`config.mk`:
```
export PLATFORM = asap7
export DESIGN_NAME = sfx_sequencer
export DESIGN_NICKNAME = d
export VERILOG_FILES = /design/src/rtl/sfx_sequencer.sv
export SDC_FILE = /design/constraint.sdc
export NUM_CORES = 1
export LEC_CHECK = 0
export BUFFER_PORTS_ARGS = -buffer_cell BUFx2_ASAP7_75t_R
export CAP_MARGIN = 20
export CORE_ASPECT_RATIO = 1.25
export CORE_UTILIZATION = 57
export CORNER = WC
export DETAILED_ROUTE_END_ITERATION = 10
export HOLD_SLACK_MARGIN = 12.0
export PLACE_DENSITY = 0.75
export SETUP_SLACK_MARGIN = 20.0
export SYNTH_ARGS = -nofsm -noshare
export SYNTH_HDL_FRONTEND = slang
export SYNTH_SLANG_ARGS = --single-unit
```
`constraint.sdc`:
```
# times in ps, capacitances in fF
create_clock -name clk -period 680 [get_ports clk]
set_clock_uncertainty 5 [all_clocks]
set_input_delay 136 -clock clk [delete_from_list [all_inputs] [get_ports clk]]
set_output_delay 136 -clock clk [all_outputs]
set_load 2 [all_outputs]
```
`src/rtl/sfx_sequencer.sv`:
```
// Sound-effect sequencer: plays jump, milestone and game-over tone sequences
// as a square wave, with priority preemption and per-tone durations counted
// in 60 Hz frame ticks.
module sfx_sequencer #(
  parameter int HP_JUMP  = 14000,
  parameter int HP_MS_A  = 9500,
  parameter int HP_MS_B  = 7100,
  parameter int HP_GO1   = 19000,
  parameter int HP_GO2   = 25000,
  parameter int HP_GO3   = 38000,
  parameter int DUR_JUMP = 6,
  parameter int DUR_MS   = 4,
  parameter int DUR_GO   = 10
) (
  input  logic clk,
  input  logic rst,
  input  logic i_tick_60hz,
  input  logic i_jump_pulse,
  input  logic i_milestone_pulse,
  input  logic i_game_over_pulse,
  input  logic i_mute,
  output logic o_sound,
  output logic o_busy
);

  localparam int unsigned HP_W   = 16;
  localparam int unsigned TICK_W = 4;
  localparam int unsigned PRIO_W = 2;

  typedef enum logic [2:0] {
    S_IDLE,
    S_JUMP,
    S_MS_A,
    S_MS_B,
    S_GO_1,
    S_GO_2,
    S_GO_3
  } state_e;

  state_e              state_q, state_d;
  logic [HP_W-1:0]     hp_cnt_q, hp_cnt_d;
  logic [TICK_W-1:0]   tick_cnt_q, tick_cnt_d;
  logic                phase_q, phase_d;
  logic                sound_q, sound_d;

  logic                entry;
  logic [PRIO_W-1:0]   req_prio;
  logic [PRIO_W-1:0]   cur_prio;
  state_e              req_state;
  logic [TICK_W-1:0]   dur_lim;
  logic [HP_W-1:0]     hp_lim;

  // State and datapath registers with synchronous reset
  always_ff @(posedge clk) begin
    if (rst) begin
      state_q    <= S_IDLE;
      hp_cnt_q   <= '0;
      tick_cnt_q <= '0;
      phase_q    <= 1'b0;
      sound_q    <= 1'b0;
    end else begin
      state_q    <= state_d;
      hp_cnt_q   <= hp_cnt_d;
      tick_cnt_q <= tick_cnt_d;
      phase_q    <= phase_d;
      sound_q    <= sound_d;
    end
  end

  // Next state: accepted request wins over duration-expiry advance
  always_comb begin
    state_d   = state_q;
    entry     = 1'b0;
    req_prio  = '0;
    req_state = S_IDLE;
    cur_prio  = '0;
    dur_lim   = '0;

    if (i_game_over_pulse) begin
      req_prio  = PRIO_W'(3);
      req_state = S_GO_1;
    end else if (i_milestone_pulse) begin
      req_prio  = PRIO_W'(2);
      req_state = S_MS_A;
    end else if (i_jump_pulse) begin
      req_prio  = PRIO_W'(1);
      req_state = S_JUMP;
    end

    case (state_q)
      S_JUMP:                 begin cur_prio = PRIO_W'(1); dur_lim = TICK_W'(DUR_JUMP); end
      S_MS_A, S_MS_B:         begin cur_prio = PRIO_W'(2); dur_lim = TICK_W'(DUR_MS);   end
      S_GO_1, S_GO_2, S_GO_3: begin cur_prio = PRIO_W'(3); dur_lim = TICK_W'(DUR_GO);   end
      default:                begin cur_prio = '0;         dur_lim = '0;                end
    endcase

    if ((req_prio != '0) && (req_prio >= cur_prio)) begin
      state_d = req_state;
      entry   = 1'b1;
    end else if ((state_q != S_IDLE) && i_tick_60hz && (tick_cnt_q == dur_lim)) begin
      entry = 1'b1;
      case (state_q)
        S_MS_A:  state_d = S_MS_B;
        S_GO_1:  state_d = S_GO_2;
        S_GO_2:  state_d = S_GO_3;
        default: state_d = S_IDLE;
      endcase
    end
  end

  // Counters, square-wave phase and registered sound output
  always_comb begin
    hp_cnt_d   = hp_cnt_q;
    tick_cnt_d = tick_cnt_q;
    phase_d    = phase_q;
    sound_d    = phase_q & ~i_mute & (state_q != S_IDLE);

    case (state_q)
      S_JUMP:  hp_lim = HP_W'(HP_JUMP - 1);
      S_MS_A:  hp_lim = HP_W'(HP_MS_A - 1);
      S_MS_B:  hp_lim = HP_W'(HP_MS_B - 1);
      S_GO_1:  hp_lim = HP_W'(HP_GO1 - 1);
      S_GO_2:  hp_lim = HP_W'(HP_GO2 - 1);
      S_GO_3:  hp_lim = HP_W'(HP_GO3 - 1);
      default: hp_lim = '0;
    endcase

    if (entry || (state_q == S_IDLE)) begin
      hp_cnt_d   = '0;
      tick_cnt_d = '0;
      phase_d    = 1'b0;
    end else begin
      if (hp_cnt_q == hp_lim) begin
        hp_cnt_d = '0;
        phase_d  = ~phase_q;
      end else begin
        hp_cnt_d = hp_cnt_q + HP_W'(1);
      end
      if (i_tick_60hz) begin
        tick_cnt_d = tick_cnt_q + TICK_W'(1);
      end
    end
  end

  assign o_sound = sound_q;
  assign o_busy  = (state_q != S_IDLE);

endmodule

```
==> impl_metrics.py, run 1 <==
metrics = {
    "worst_setup_path": {
        "path_common_cell": "AO221x1",
        "path_class": "flip-flop to flip-flop",
        "worstPathArrival_ps": 677,
        "cp-start-kind": "flip-flop",
        "rr_endpoint": "hp_cnt_q[6]$_SDFF_PP0_",
        "cpPeakStageDelay_ps": 151,
        "crit_path_top_delay_cell": "DFFHQNx1",
        "reg2reg_from": "state_q[2]$_SDFFE_PP0P_",
        "path_cells": "INVx1 -> AO221x1 -> AO31x2 -> AO221x1 -> NOR2x1 -> OA21x2 -> AND3x1",
        "required_ps": 729,
        "r2r_setup_slack_ps": 52,
        "worstSetupEndpointType": "flip-flop",
        "critPathMaxFanout": 16,
        "r2r_cells": 7,
    },
    "clock_network": {
        "cts_buffer_depth": 2,
        "cts_sinks": 25,
        "htreeDepth": 1,
        "clk_latency_ps": 74,
        "clkTransAtPathRegs_ps": 64,
        "cts-hold-fix-buffers": 0,
        "cts_inserted_buffers": 3,
        "clock-root-buffer": "BUFx2",
        "tritoncts": "done",
        "post_cts_resized": 0,
        "post-cts-setup-buffer-count": 0,
    },
    "logic_synthesis": {
        "synth_flop_cell": "DFFHQNx1",
        "synth-seq-cells": 25,
        "synth.avg_cell_area_sq_um": 0.119,
        "ys_seq_area_share_pct": 30.1,
        "synthSimpleGateAreaFrac_pct": 34.0,
        "syn-instance-count": 203,
        "synth_comb_area_leader": "simple AND/OR/NAND/NOR gates",
        "yosys.cell_count.top_type": "DFFHQNx1",
        "syn-num-nets": 210,
        "synth_compound_gate_area_share_pct": 22.7,
        "synth_fa_ha_area_share_pct": 0,
        "ys_async_sr_fraction_pct": 0,
        "ys_top_cells_by_area": "DFFHQNx1, AND3x1, NAND2x1",
        "synth_xor_area_share_pct": 5.96,
        "synth_commonest_cells": "DFFHQNx1, AND3x1, INVx1, NAND2x1, OR3x1",
        "synth_top_area_cell": "DFFHQNx1",
        "yosysWarnings": 1,
        "synth_top_area_share_pct": 30.1,
        "mappedNetlistArea_sq_um": 24.2,
        "ys_types": 30,
    },
    "global_routing": {
        "grt_start_max_net_pins": 19,
        "gr-usage-all-layers_pct": 7.52,
        "top_usage_layer": "M3",
        "grt_pass1_wl_um": 711,
        "grt_pass1_vias": 1709,
        "m3_usage_pct": 16.6,
        "use_m2_pct": 15.3,
        "grt_overflow": 0,
        "m4_usage_pct": 1.70,
    },
    "floorplan": {
        "die_area_sq_um": 72.7,
        "coreArea_sq_um": 40.6,
        "die_h_um": 9.29,
        "die_width_um": 7.83,
        "start_util_pct": 59.7,
        "rows": 26,
        "ios": 9,
    },
    "finish": {
        "ff_latch_area_sq_um": 7.29,
        "drive_gt1_share_pct": 29.2,
        "syn_to_final_growth_pct": 8.61,
        "n_fill_cell": 246,
        "multi_input_area_sq_um": 15.2,
        "final_cell_area_sq_um": 26.3,
        "insertedDiodeCount": 0,
        "nets": 220,
        "final_cells": 264,
    },
    "timing": {
        "min_period_ps": 628,
        "whs_ps": 62.2,
        "hold_viol": 0,
        "finalCritPeriodShare_pct": 92.4,
        "final-setup-viol-count": 0,
        "tightest_slew_ps": 152,
        "rsz0062_at_grt": "no",
        "finalMaxSlewViolations": 0,
        "slew_headroom_pct": 52.6,
        "max_freq_mhz": 1590,
        "fin_setup_tns_ps": 0,
    },
    "placed_design": {
        "portBuffers": 8,
        "place.gp.congestion": 0.500,
        "dp_hpwl_um": 326,
        "post_dp_cell_area_sq_um": 26.0,
        "placed_cells": 260,
    },
    "min_path": {
        "whs_endpoint": "state_q[2]$_SDFFE_PP0P_",
        "min-delay-start": "rst",
        "hp-class": "input port to flip-flop",
        "hold-path-cell-count": 2,
    },
    "routing": {
        "vias": 1794,
        "drtAntennaViolNets": 0,
        "routed_via_density": 6.80,
        "totalWireLength_um": 416,
        "firstDrtPassIters": 4,
        "routedWlPerCell_um": 1.58,
        "drt_iter0_drc": 35,
        "drc": 0,
    },
    "outcome": {
        "status": "complete, no violations",
    },
    "power": {
        "p_leak_nw": 324,
        "ir_worst_vdd_mv": 1.22,
        "p_per_area_mw_per_mm2": 2390,
    },
    "flow_run": {
        "max_cap_violations": 0,
    },
}
[logic make-up after synthesis]
logic type,count (synthesis)
simple gates,89
xor+xnor,9
compound gates,49
flops,25
buf+inv,31
[registers in the layout (all words and copies together), names as in the netlist]
name        flops
phase_q         1
tick_cnt_q      4
o_sound         1
state_q         3
hp_cnt_q       16
[per-stage QoR]
step | utilization [%] | setup WS (ps) | total power, mW
floorplan | - | 82.6 | 0.0481
global placement | 64.1 | 68.7 | 0.0495
detailed placement | 64.1 | 61.8 | 0.0496
CTS | 64.8 | 54.2 | 0.0630
global route | 64.8 | 27.2 | 0.0652
finish | 64.8 | 51.9 | 0.0630
[worst max-delay path: cells and delay by family (launching register included)]
| kind | cells | cell delay [ps] |
|---|---|---|
| compound gates | 4 | 250 |
| buf+inv | 1 | 93 |
| flops | 1 | 151 |
| simple gates | 2 | 103 |
[layout make-up]
type / count / share of cell area, %
Tap cell: 52 / 5.76
Sequential cell: 25 / 27.7
Timing Repair Buffer: 16 / 4.43
Clock buffer: 4 / 1.11
Inverter: 20 / 3.33
Multi-Input combinational cell: 147 / 57.6
[layout by cell type, fill, tap and decap left out, drive strengths merged]
master and count:
OR3 17, AO31 1, AND4 1, NOR3 2, AO21 12, OR5 2, AND2 12, OA211 3
XNOR2 6, DFFHQN 25, OA21 9, OAI22 1, BUF 20, AOI21 3, NAND2 18, INV 20
NOR2 8, OAI21 8, AND3 20, XOR2 3, OR2 5, OR4 4, AO32 8, AO221 4
[where the power goes]
part	switching, mW	internal (mW)
clock	0.0100	0.00468
sequential	0.000870	0.0345
combinational	0.00619	0.00639
[worst max path at each step]
stage | from | to | slack [ps] | cells after the start
6_report | state_q[2]$_SDFFE_PP0P_ | hp_cnt_q[6]$_SDFF_PP0_ | 52 | 7
3_5_place_dp | state_q[2]$_SDFFE_PP0P_ | hp_cnt_q[11]$_SDFF_PP0_ | 62 | 7
3_3_place_gp | state_q[0]$_SDFFE_PP0P_ | hp_cnt_q[14]$_SDFF_PP0_ | 69 | 7
4_1_cts | state_q[2]$_SDFFE_PP0P_ | hp_cnt_q[3]$_SDFF_PP0_ | 54 | 7
2_1_floorplan | hp_cnt_q[4]$_SDFF_PP0_ | hp_cnt_q[15]$_SDFF_PP0_ | 83 | 7
5_1_grt | state_q[2]$_SDFFE_PP0P_ | hp_cnt_q[3]$_SDFF_PP0_ | 27 | 7
[layer usage]
| layer | routed length [um] | vias to the layer above |
|---|---|---|
| M1 | - | 728 |
| M2 | 148 | 970 |
| M3 | 225 | 83 |
| M4 | 27 | 13 |
| M5 | 15 | 0 |
| M6 | 0 | 0 |
| M7 | 0 | - |
Note: power is estimated with default switching activity, not from simulation.
==> run 2: changes to the inputs <==
Settings changed: ABC_AREA set to 1.
==> run 2 against run 1 <==
Effect of this change: sequential share of layout area shrank 3.5 points; cell count grew 8.3%; global-route usage shrank 1.1 points; worst setup slack gained 30 ps.
==> impl_metrics.py, run 2 <==
metrics = {
    "outcome": {
        "status": "complete, no violations",
    },
    "logic_synthesis": {
        "synth_comb_area_leader": "simple AND/OR/NAND/NOR gates",
        "syn-num-nets": 225,
        "synth_commonest_cells": "NOR2x1, DFFHQNx1, NAND2x1, OAI21x1, INVx1",
        "synth_xor_area_share_pct": 10.4,
        "synthSimpleGateAreaFrac_pct": 38.9,
        "yosysWarnings": 1,
        "synth_flop_cell": "DFFHQNx1",
        "syn-instance-count": 218,
        "synth_compound_gate_area_share_pct": 16.9,
        "synth_top_area_cell": "DFFHQNx1",
        "synth_fa_ha_area_share_pct": 0,
        "synth-seq-cells": 25,
        "ys_types": 27,
        "ys_async_sr_fraction_pct": 0,
        "ys_top_cells_by_area": "DFFHQNx1, XOR2x2, OAI21x1",
        "mappedNetlistArea_sq_um": 27.9,
        "synth_top_area_share_pct": 26.2,
        "synth.avg_cell_area_sq_um": 0.128,
        "yosys.cell_count.top_type": "NOR2x1",
        "ys_seq_area_share_pct": 26.2,
    },
    "clock_network": {
        "clock-root-buffer": "BUFx2",
        "cts_inserted_buffers": 3,
        "cts-hold-fix-buffers": 0,
        "clk_latency_ps": 75,
        "clkTransAtPathRegs_ps": 69,
        "post_cts_resized": 0,
        "tritoncts": "done",
        "post-cts-setup-buffer-count": 0,
        "cts_sinks": 25,
        "cts_buffer_depth": 2,
        "htreeDepth": 1,
    },
    "timing": {
        "hold_viol": 0,
        "slew_headroom_pct": 36.4,
        "final-setup-viol-count": 0,
        "min_period_ps": 598,
        "rsz0062_at_grt": "no",
        "tightest_slew_ps": 204,
        "max_freq_mhz": 1670,
        "fin_setup_tns_ps": 0,
        "finalMaxSlewViolations": 0,
        "fin_ws_ps": 82.3,
        "finalCritPeriodShare_pct": 87.9,
    },
    "flow_run": {
        "max_cap_violations": 0,
    },
    "worst_setup_path": {
        "path_cells": "BUFx2 -> OAI21x1 -> XOR2x2 -> NOR2x1 -> NAND2x1 -> NOR2x1 -> NAND3x2 -> NAND2x2 -> BUFx6f -> NOR2x2",
        "crit_path_top_delay_cell": "DFFHQNx1",
        "worstPathArrival_ps": 655,
        "critPathMaxFanout": 8,
        "worstSetupEndpointType": "flip-flop",
        "cpPeakStageDelay_ps": 176,
        "required_ps": 737,
        "critPathBufInv": 2,
        "cp-start-kind": "flip-flop",
        "path_class": "flip-flop to flip-flop",
        "path_common_cell": "NOR2x1",
        "cp_top_family": "simple AND/OR/NAND/NOR gates",
    },
    "finish": {
        "insertedDiodeCount": 0,
        "drive_gt1_share_pct": 30.4,
        "final_core_util_pct": 64.1,
        "reg_top3": "hp_cnt_q: 16 flops, tick_cnt_q: 4 flops, state_q: 3 flops",
        "largest_register_ffs": 16,
        "nets": 238,
        "final_cell_mix": "NOR2x1, NAND2x1, DFFHQNx1, OAI21x1, INVx1",
        "final_common_cell": "NOR2x1",
        "syn_to_final_growth_pct": 7.95,
        "top_register": "hp_cnt_q",
        "final_cells": 286,
    },
    "placed_design": {
        "portBuffers": 8,
        "place.gp.congestion": 0.509,
        "dp_hpwl_um": 330,
        "placed_cells": 282,
        "dp_slack_ps": 86.6,
    },
    "floorplan": {
        "die_area_sq_um": 81.1,
        "ios": 9,
        "coreArea_sq_um": 46.9,
        "die_h_um": 9.82,
        "die_width_um": 8.26,
        "start_util_pct": 59.4,
        "rows": 28,
    },
    "routing": {
        "firstDrtPassIters": 2,
        "routedWlPerCell_um": 1.37,
        "routed_via_density": 5.74,
        "drc": 0,
        "totalWireLength_um": 392,
        "drtAntennaViolNets": 0,
        "vias": 1643,
        "drt_iter0_drc": 29,
    },
    "power": {
        "p_leak_nw": 345,
        "p_per_area_mw_per_mm2": 2930,
        "totalPowerFinal_uw": 88.0,
        "ir_worst_vdd_mv": 0.814,
    },
    "global_routing": {
        "grt_overflow": 0,
        "gr-usage-all-layers_pct": 6.41,
        "grt_start_max_net_pins": 15,
        "grt_pass1_vias": 1549,
        "grt_pass1_wl_um": 671,
    },
    "min_path": {
        "hp-class": "input port to flip-flop",
    },
}
-- run 2: layout make-up --
class / instances / area [sq um]
Clock buffer: 4 / 0.423
Sequential cell: 25 / 7.29
Tap cell: 56 / 1.63
Fill cell: 277 / 16.9
Timing Repair Buffer: 12 / 0.948
Inverter: 27 / 1.36
Multi-Input combinational cell: 162 / 18.4
-- run 2: worst reg2reg max path, stage by stage (launching register included) --
cell and delay (ps):
DFFHQNx1 176, BUFx2 90, OAI21x1 23, XOR2x2 54, NOR2x1 18, NAND2x1 23, NOR2x1 31, NAND3x2 39
NAND2x2 53, BUFx6f 56, NOR2x2 18
-- run 2: where the power goes --
group	leakage, nW	internal (mW)	switching [mW]
Sequential	63.6	0.0351	0.00168
Clock	7.07	0.00844	0.0107
Combinational	274	0.0129	0.0189
-- run 2: through the flow --
| step | instance area [sq um] | hold WS [ps] |
|---|---|---|
| floorplan | 27.9 | 88.0 |
| CTS | 30.1 | 71.2 |
| finish | 30.1 | 72.2 |
| global placement | 29.7 | 92.2 |
| global route | 30.1 | 69.5 |
| detailed placement | 29.7 | 93.2 |
-- run 2: final timing paths --
check	startpoint	endpoint	slack, ps	depth (start not counted)
max	state_q[2]$_SDFFE_PP0P_	hp_cnt_q[11]$_SDFF_PP0_	82	10
min	i_mute	o_sound$_SDFF_PP0_	72	3
max reg2reg	state_q[2]$_SDFFE_PP0P_	hp_cnt_q[11]$_SDFF_PP0_	82	10
min reg2reg	hp_cnt_q[0]$_SDFF_PP0_	hp_cnt_q[0]$_SDFF_PP0_	91	1
-- run 2: cells by family (layout without fill, tap and decap cells) --
logic type,count (synthesis),count (layout)
AOI/OAI and AO/OA,42,42
xor gates and xnor gates,18,18
buffers and inverters,31,43
DFF,25,25
and+or+nand+nor,102,102
-- run 2: routing by layer --
layer / share of wire, % / global-route usage [%] / vias up / wire length (um)
M4: 3.8 / 1.29 / 8 / 15
M5: 1.8 / 1.26 / 0 / 7
M1: - / - / 712 / -
M3: 55 / 14.4 / 45 / 215
M7: 0 / 0 / - / 0
M6: 0 / 0 / 0 / 0
M2: 39 / 13.8 / 878 / 154
==> run 3: changes to the inputs <==
Settings changed: BUFFER_PORTS_ARGS -buffer_cell BUFx2_ASAP7_75t_R to -buffer_cell BUFx4_ASAP7_75t_R.
==> run 3 against run 2 <==
Effect of this change: combinational power increased by 3%; sequential share of layout area decreased by 0.26 points; register-to-register slack gained 3 ps; sequential cell count is the same; critical endpoint is now hp_cnt_q[15]$_SDFF_PP0_; largest cell class unchanged.
==> impl_metrics.py, run 3 (synthesis gave the netlist of run 2 again) <==
metrics = {
    "placed_design": {
        "post_dp_cell_area_sq_um": 29.8,
        "dp_hpwl_um": 354,
        "dp_slack_ps": 92.5,
        "placed_cells": 281,
        "place.gp.congestion": 0.488,
        "portBuffers": 8,
    },
    "worst_setup_path": {
        "worstSetupEndpointType": "flip-flop",
        "cp-start-kind": "flip-flop",
        "path_common_cell": "OAI21x1",
        "cpPeakStageDelay_ps": 174,
        "rr_endpoint": "hp_cnt_q[15]$_SDFF_PP0_",
        "r2r_setup_slack_ps": 85,
        "cp.depth": 9,
        "critPathMaxFanout": 13,
        "path_class": "flip-flop to flip-flop",
        "critPathCapture": "hp_cnt_q[15]$_SDFF_PP0_",
        "crit_path_top_delay_cell": "DFFHQNx1",
        "reg2reg_from": "state_q[2]$_SDFFE_PP0P_",
        "r2r_cells": 9,
        "path_cells": "INVx6 -> AO21x1 -> XOR2x2 -> OAI21x1 -> OAI21x1 -> INVx3 -> AND2x4 -> NAND2x2 -> NOR2x1",
        "cp-startpoint": "state_q[2]$_SDFFE_PP0P_",
        "critPathBufInv": 2,
        "required_ps": 758,
        "worstPathArrival_ps": 673,
        "cp_top_family": "simple AND/OR/NAND/NOR gates",
    },
    "routing": {
        "drc": 0,
        "routedWlPerCell_um": 1.47,
        "routed.top_layer": "M5",
        "drt_iter0_drc": 19,
        "vias": 1672,
        "routed_via_density": 5.87,
        "totalWireLength_um": 419,
        "wl_m2_um": 142,
        "wl_m3_um": 251,
        "wl_m4_um": 16,
        "drtAntennaViolNets": 0,
        "firstDrtPassIters": 4,
    },
    "floorplan": {
        "rows": 28,
        "start_util_pct": 59.4,
        "die_width_um": 8.26,
        "ios": 9,
        "die_area_sq_um": 81.1,
        "die_h_um": 9.82,
        "coreArea_sq_um": 46.9,
    },
    "timing": {
        "rsz0062_at_grt": "no",
        "slew_headroom_pct": 38.6,
        "finalMaxSlewViolations": 0,
        "fin_setup_tns_ps": 0,
        "final-setup-viol-count": 0,
        "hold_viol": 0,
        "tightest_slew_ps": 196,
        "fin_ws_ps": 85.2,
        "whs_ps": 77.6,
        "finalCritPeriodShare_pct": 87.5,
        "min_period_ps": 595,
        "max_freq_mhz": 1680,
    },
    "finish": {
        "top_register": "hp_cnt_q",
        "reg_top3": "hp_cnt_q: 16 flops, tick_cnt_q: 4 flops, state_q: 3 flops",
        "final_cell_area_sq_um": 30.4,
        "syn_to_final_growth_pct": 9.10,
        "final_common_cell": "NOR2x1",
        "final_cells": 285,
        "drive_gt1_share_pct": 30.1,
        "largest_register_ffs": 16,
        "nets": 237,
        "insertedDiodeCount": 0,
        "final_core_util_pct": 64.8,
        "n_fill_cell": 257,
        "final_cell_mix": "NOR2x1, NAND2x1, DFFHQNx1, OAI21x1, INVx1",
    },
    "clock_network": {
        "clock-root-buffer": "BUFx2",
        "post_cts_resized": 0,
        "cts-hold-fix-buffers": 0,
        "cts_buffer_depth": 2,
        "cts_sinks": 25,
        "clk_latency_ps": 78,
        "htreeDepth": 1,
        "cts_inserted_buffers": 3,
        "tritoncts": "done",
        "post-cts-setup-buffer-count": 0,
        "clkTransAtPathRegs_ps": 72,
    },
    "power": {
        "ir_worst_vdd_mv": 1.13,
        "totalPowerFinal_uw": 95.9,
        "switching_share_pct": 33.5,
        "power.internal_uw": 63.5,
        "power.clock.fraction_pct": 27.6,
        "p_per_area_mw_per_mm2": 3150,
        "power.net_switching_uw": 32.1,
        "p_leak_nw": 353,
        "combPwrFrac_pct": 34.5,
        "p_seq_share_pct": 38.0,
    },
    "outcome": {
        "status": "complete, no violations",
    },
    "global_routing": {
        "grt_pass1_wl_um": 729,
        "grt_overflow": 0,
        "grt_pass1_vias": 1726,
        "grt_start_max_net_pins": 16,
        "gr-usage-all-layers_pct": 6.95,
    },
    "min_path": {
        "hp-class": "input port to flip-flop",
    },
    "flow_run": {
        "max_cap_violations": 0,
    },
}
-- run 3: changes by cell type in the layout (fill, tap and decap cells not counted), sizes merged --
cell,delta
BUF,-1
-- run 3: power by group through the flow --
stage | combinational [mW] | sequential (mW) | clock [mW]
after floorplan | 0.0302 | 0.0381 | 0
after CTS | 0.0331 | 0.0364 | 0.0267
after global routing | 0.0344 | 0.0365 | 0.0276
final | 0.0331 | 0.0364 | 0.0264
after detailed placement | 0.0330 | 0.0378 | 0
after global placement | 0.0326 | 0.0378 | 0
-- run 3: how the worst min path moves through the flow --
stage	start	endpoint	slack (ps)	cells after the start
floorplan	hp_cnt_q[0]$_SDFF_PP0_	hp_cnt_q[0]$_SDFF_PP0_	88	1
global placement	hp_cnt_q[0]$_SDFF_PP0_	hp_cnt_q[0]$_SDFF_PP0_	91	1
detailed placement	hp_cnt_q[0]$_SDFF_PP0_	hp_cnt_q[0]$_SDFF_PP0_	93	1
CTS	i_mute	o_sound$_SDFF_PP0_	78	3
global route	i_mute	o_sound$_SDFF_PP0_	73	3
finish	i_mute	o_sound$_SDFF_PP0_	78	3
-- run 3: layout make-up --
cell class                 instances  area (sq um)  area share [%]
inverter                          27          1.36            4.46
sequential                        25          7.29            24.0
timing repair buffer              11          1.04            3.40
clock buffer                       4         0.656            2.16
multi-input combinational        162          18.4            60.6
tap                               56          1.63            5.37
-- run 3: worst min-delay path: cells and delay by family --
family        cells  cell delay (ps)
simple gates      1               22
buf+inv           2               36
-- run 3: routing by layer --
metal | global-route usage [%] | vias to the layer above
M4 | 1.49 | 11
M5 | 1.52 | 0
M1 | - | 710
M2 | 12.7 | 901
M3 | 17.2 | 50
M6 | 0 | 0
M7 | 0 | -
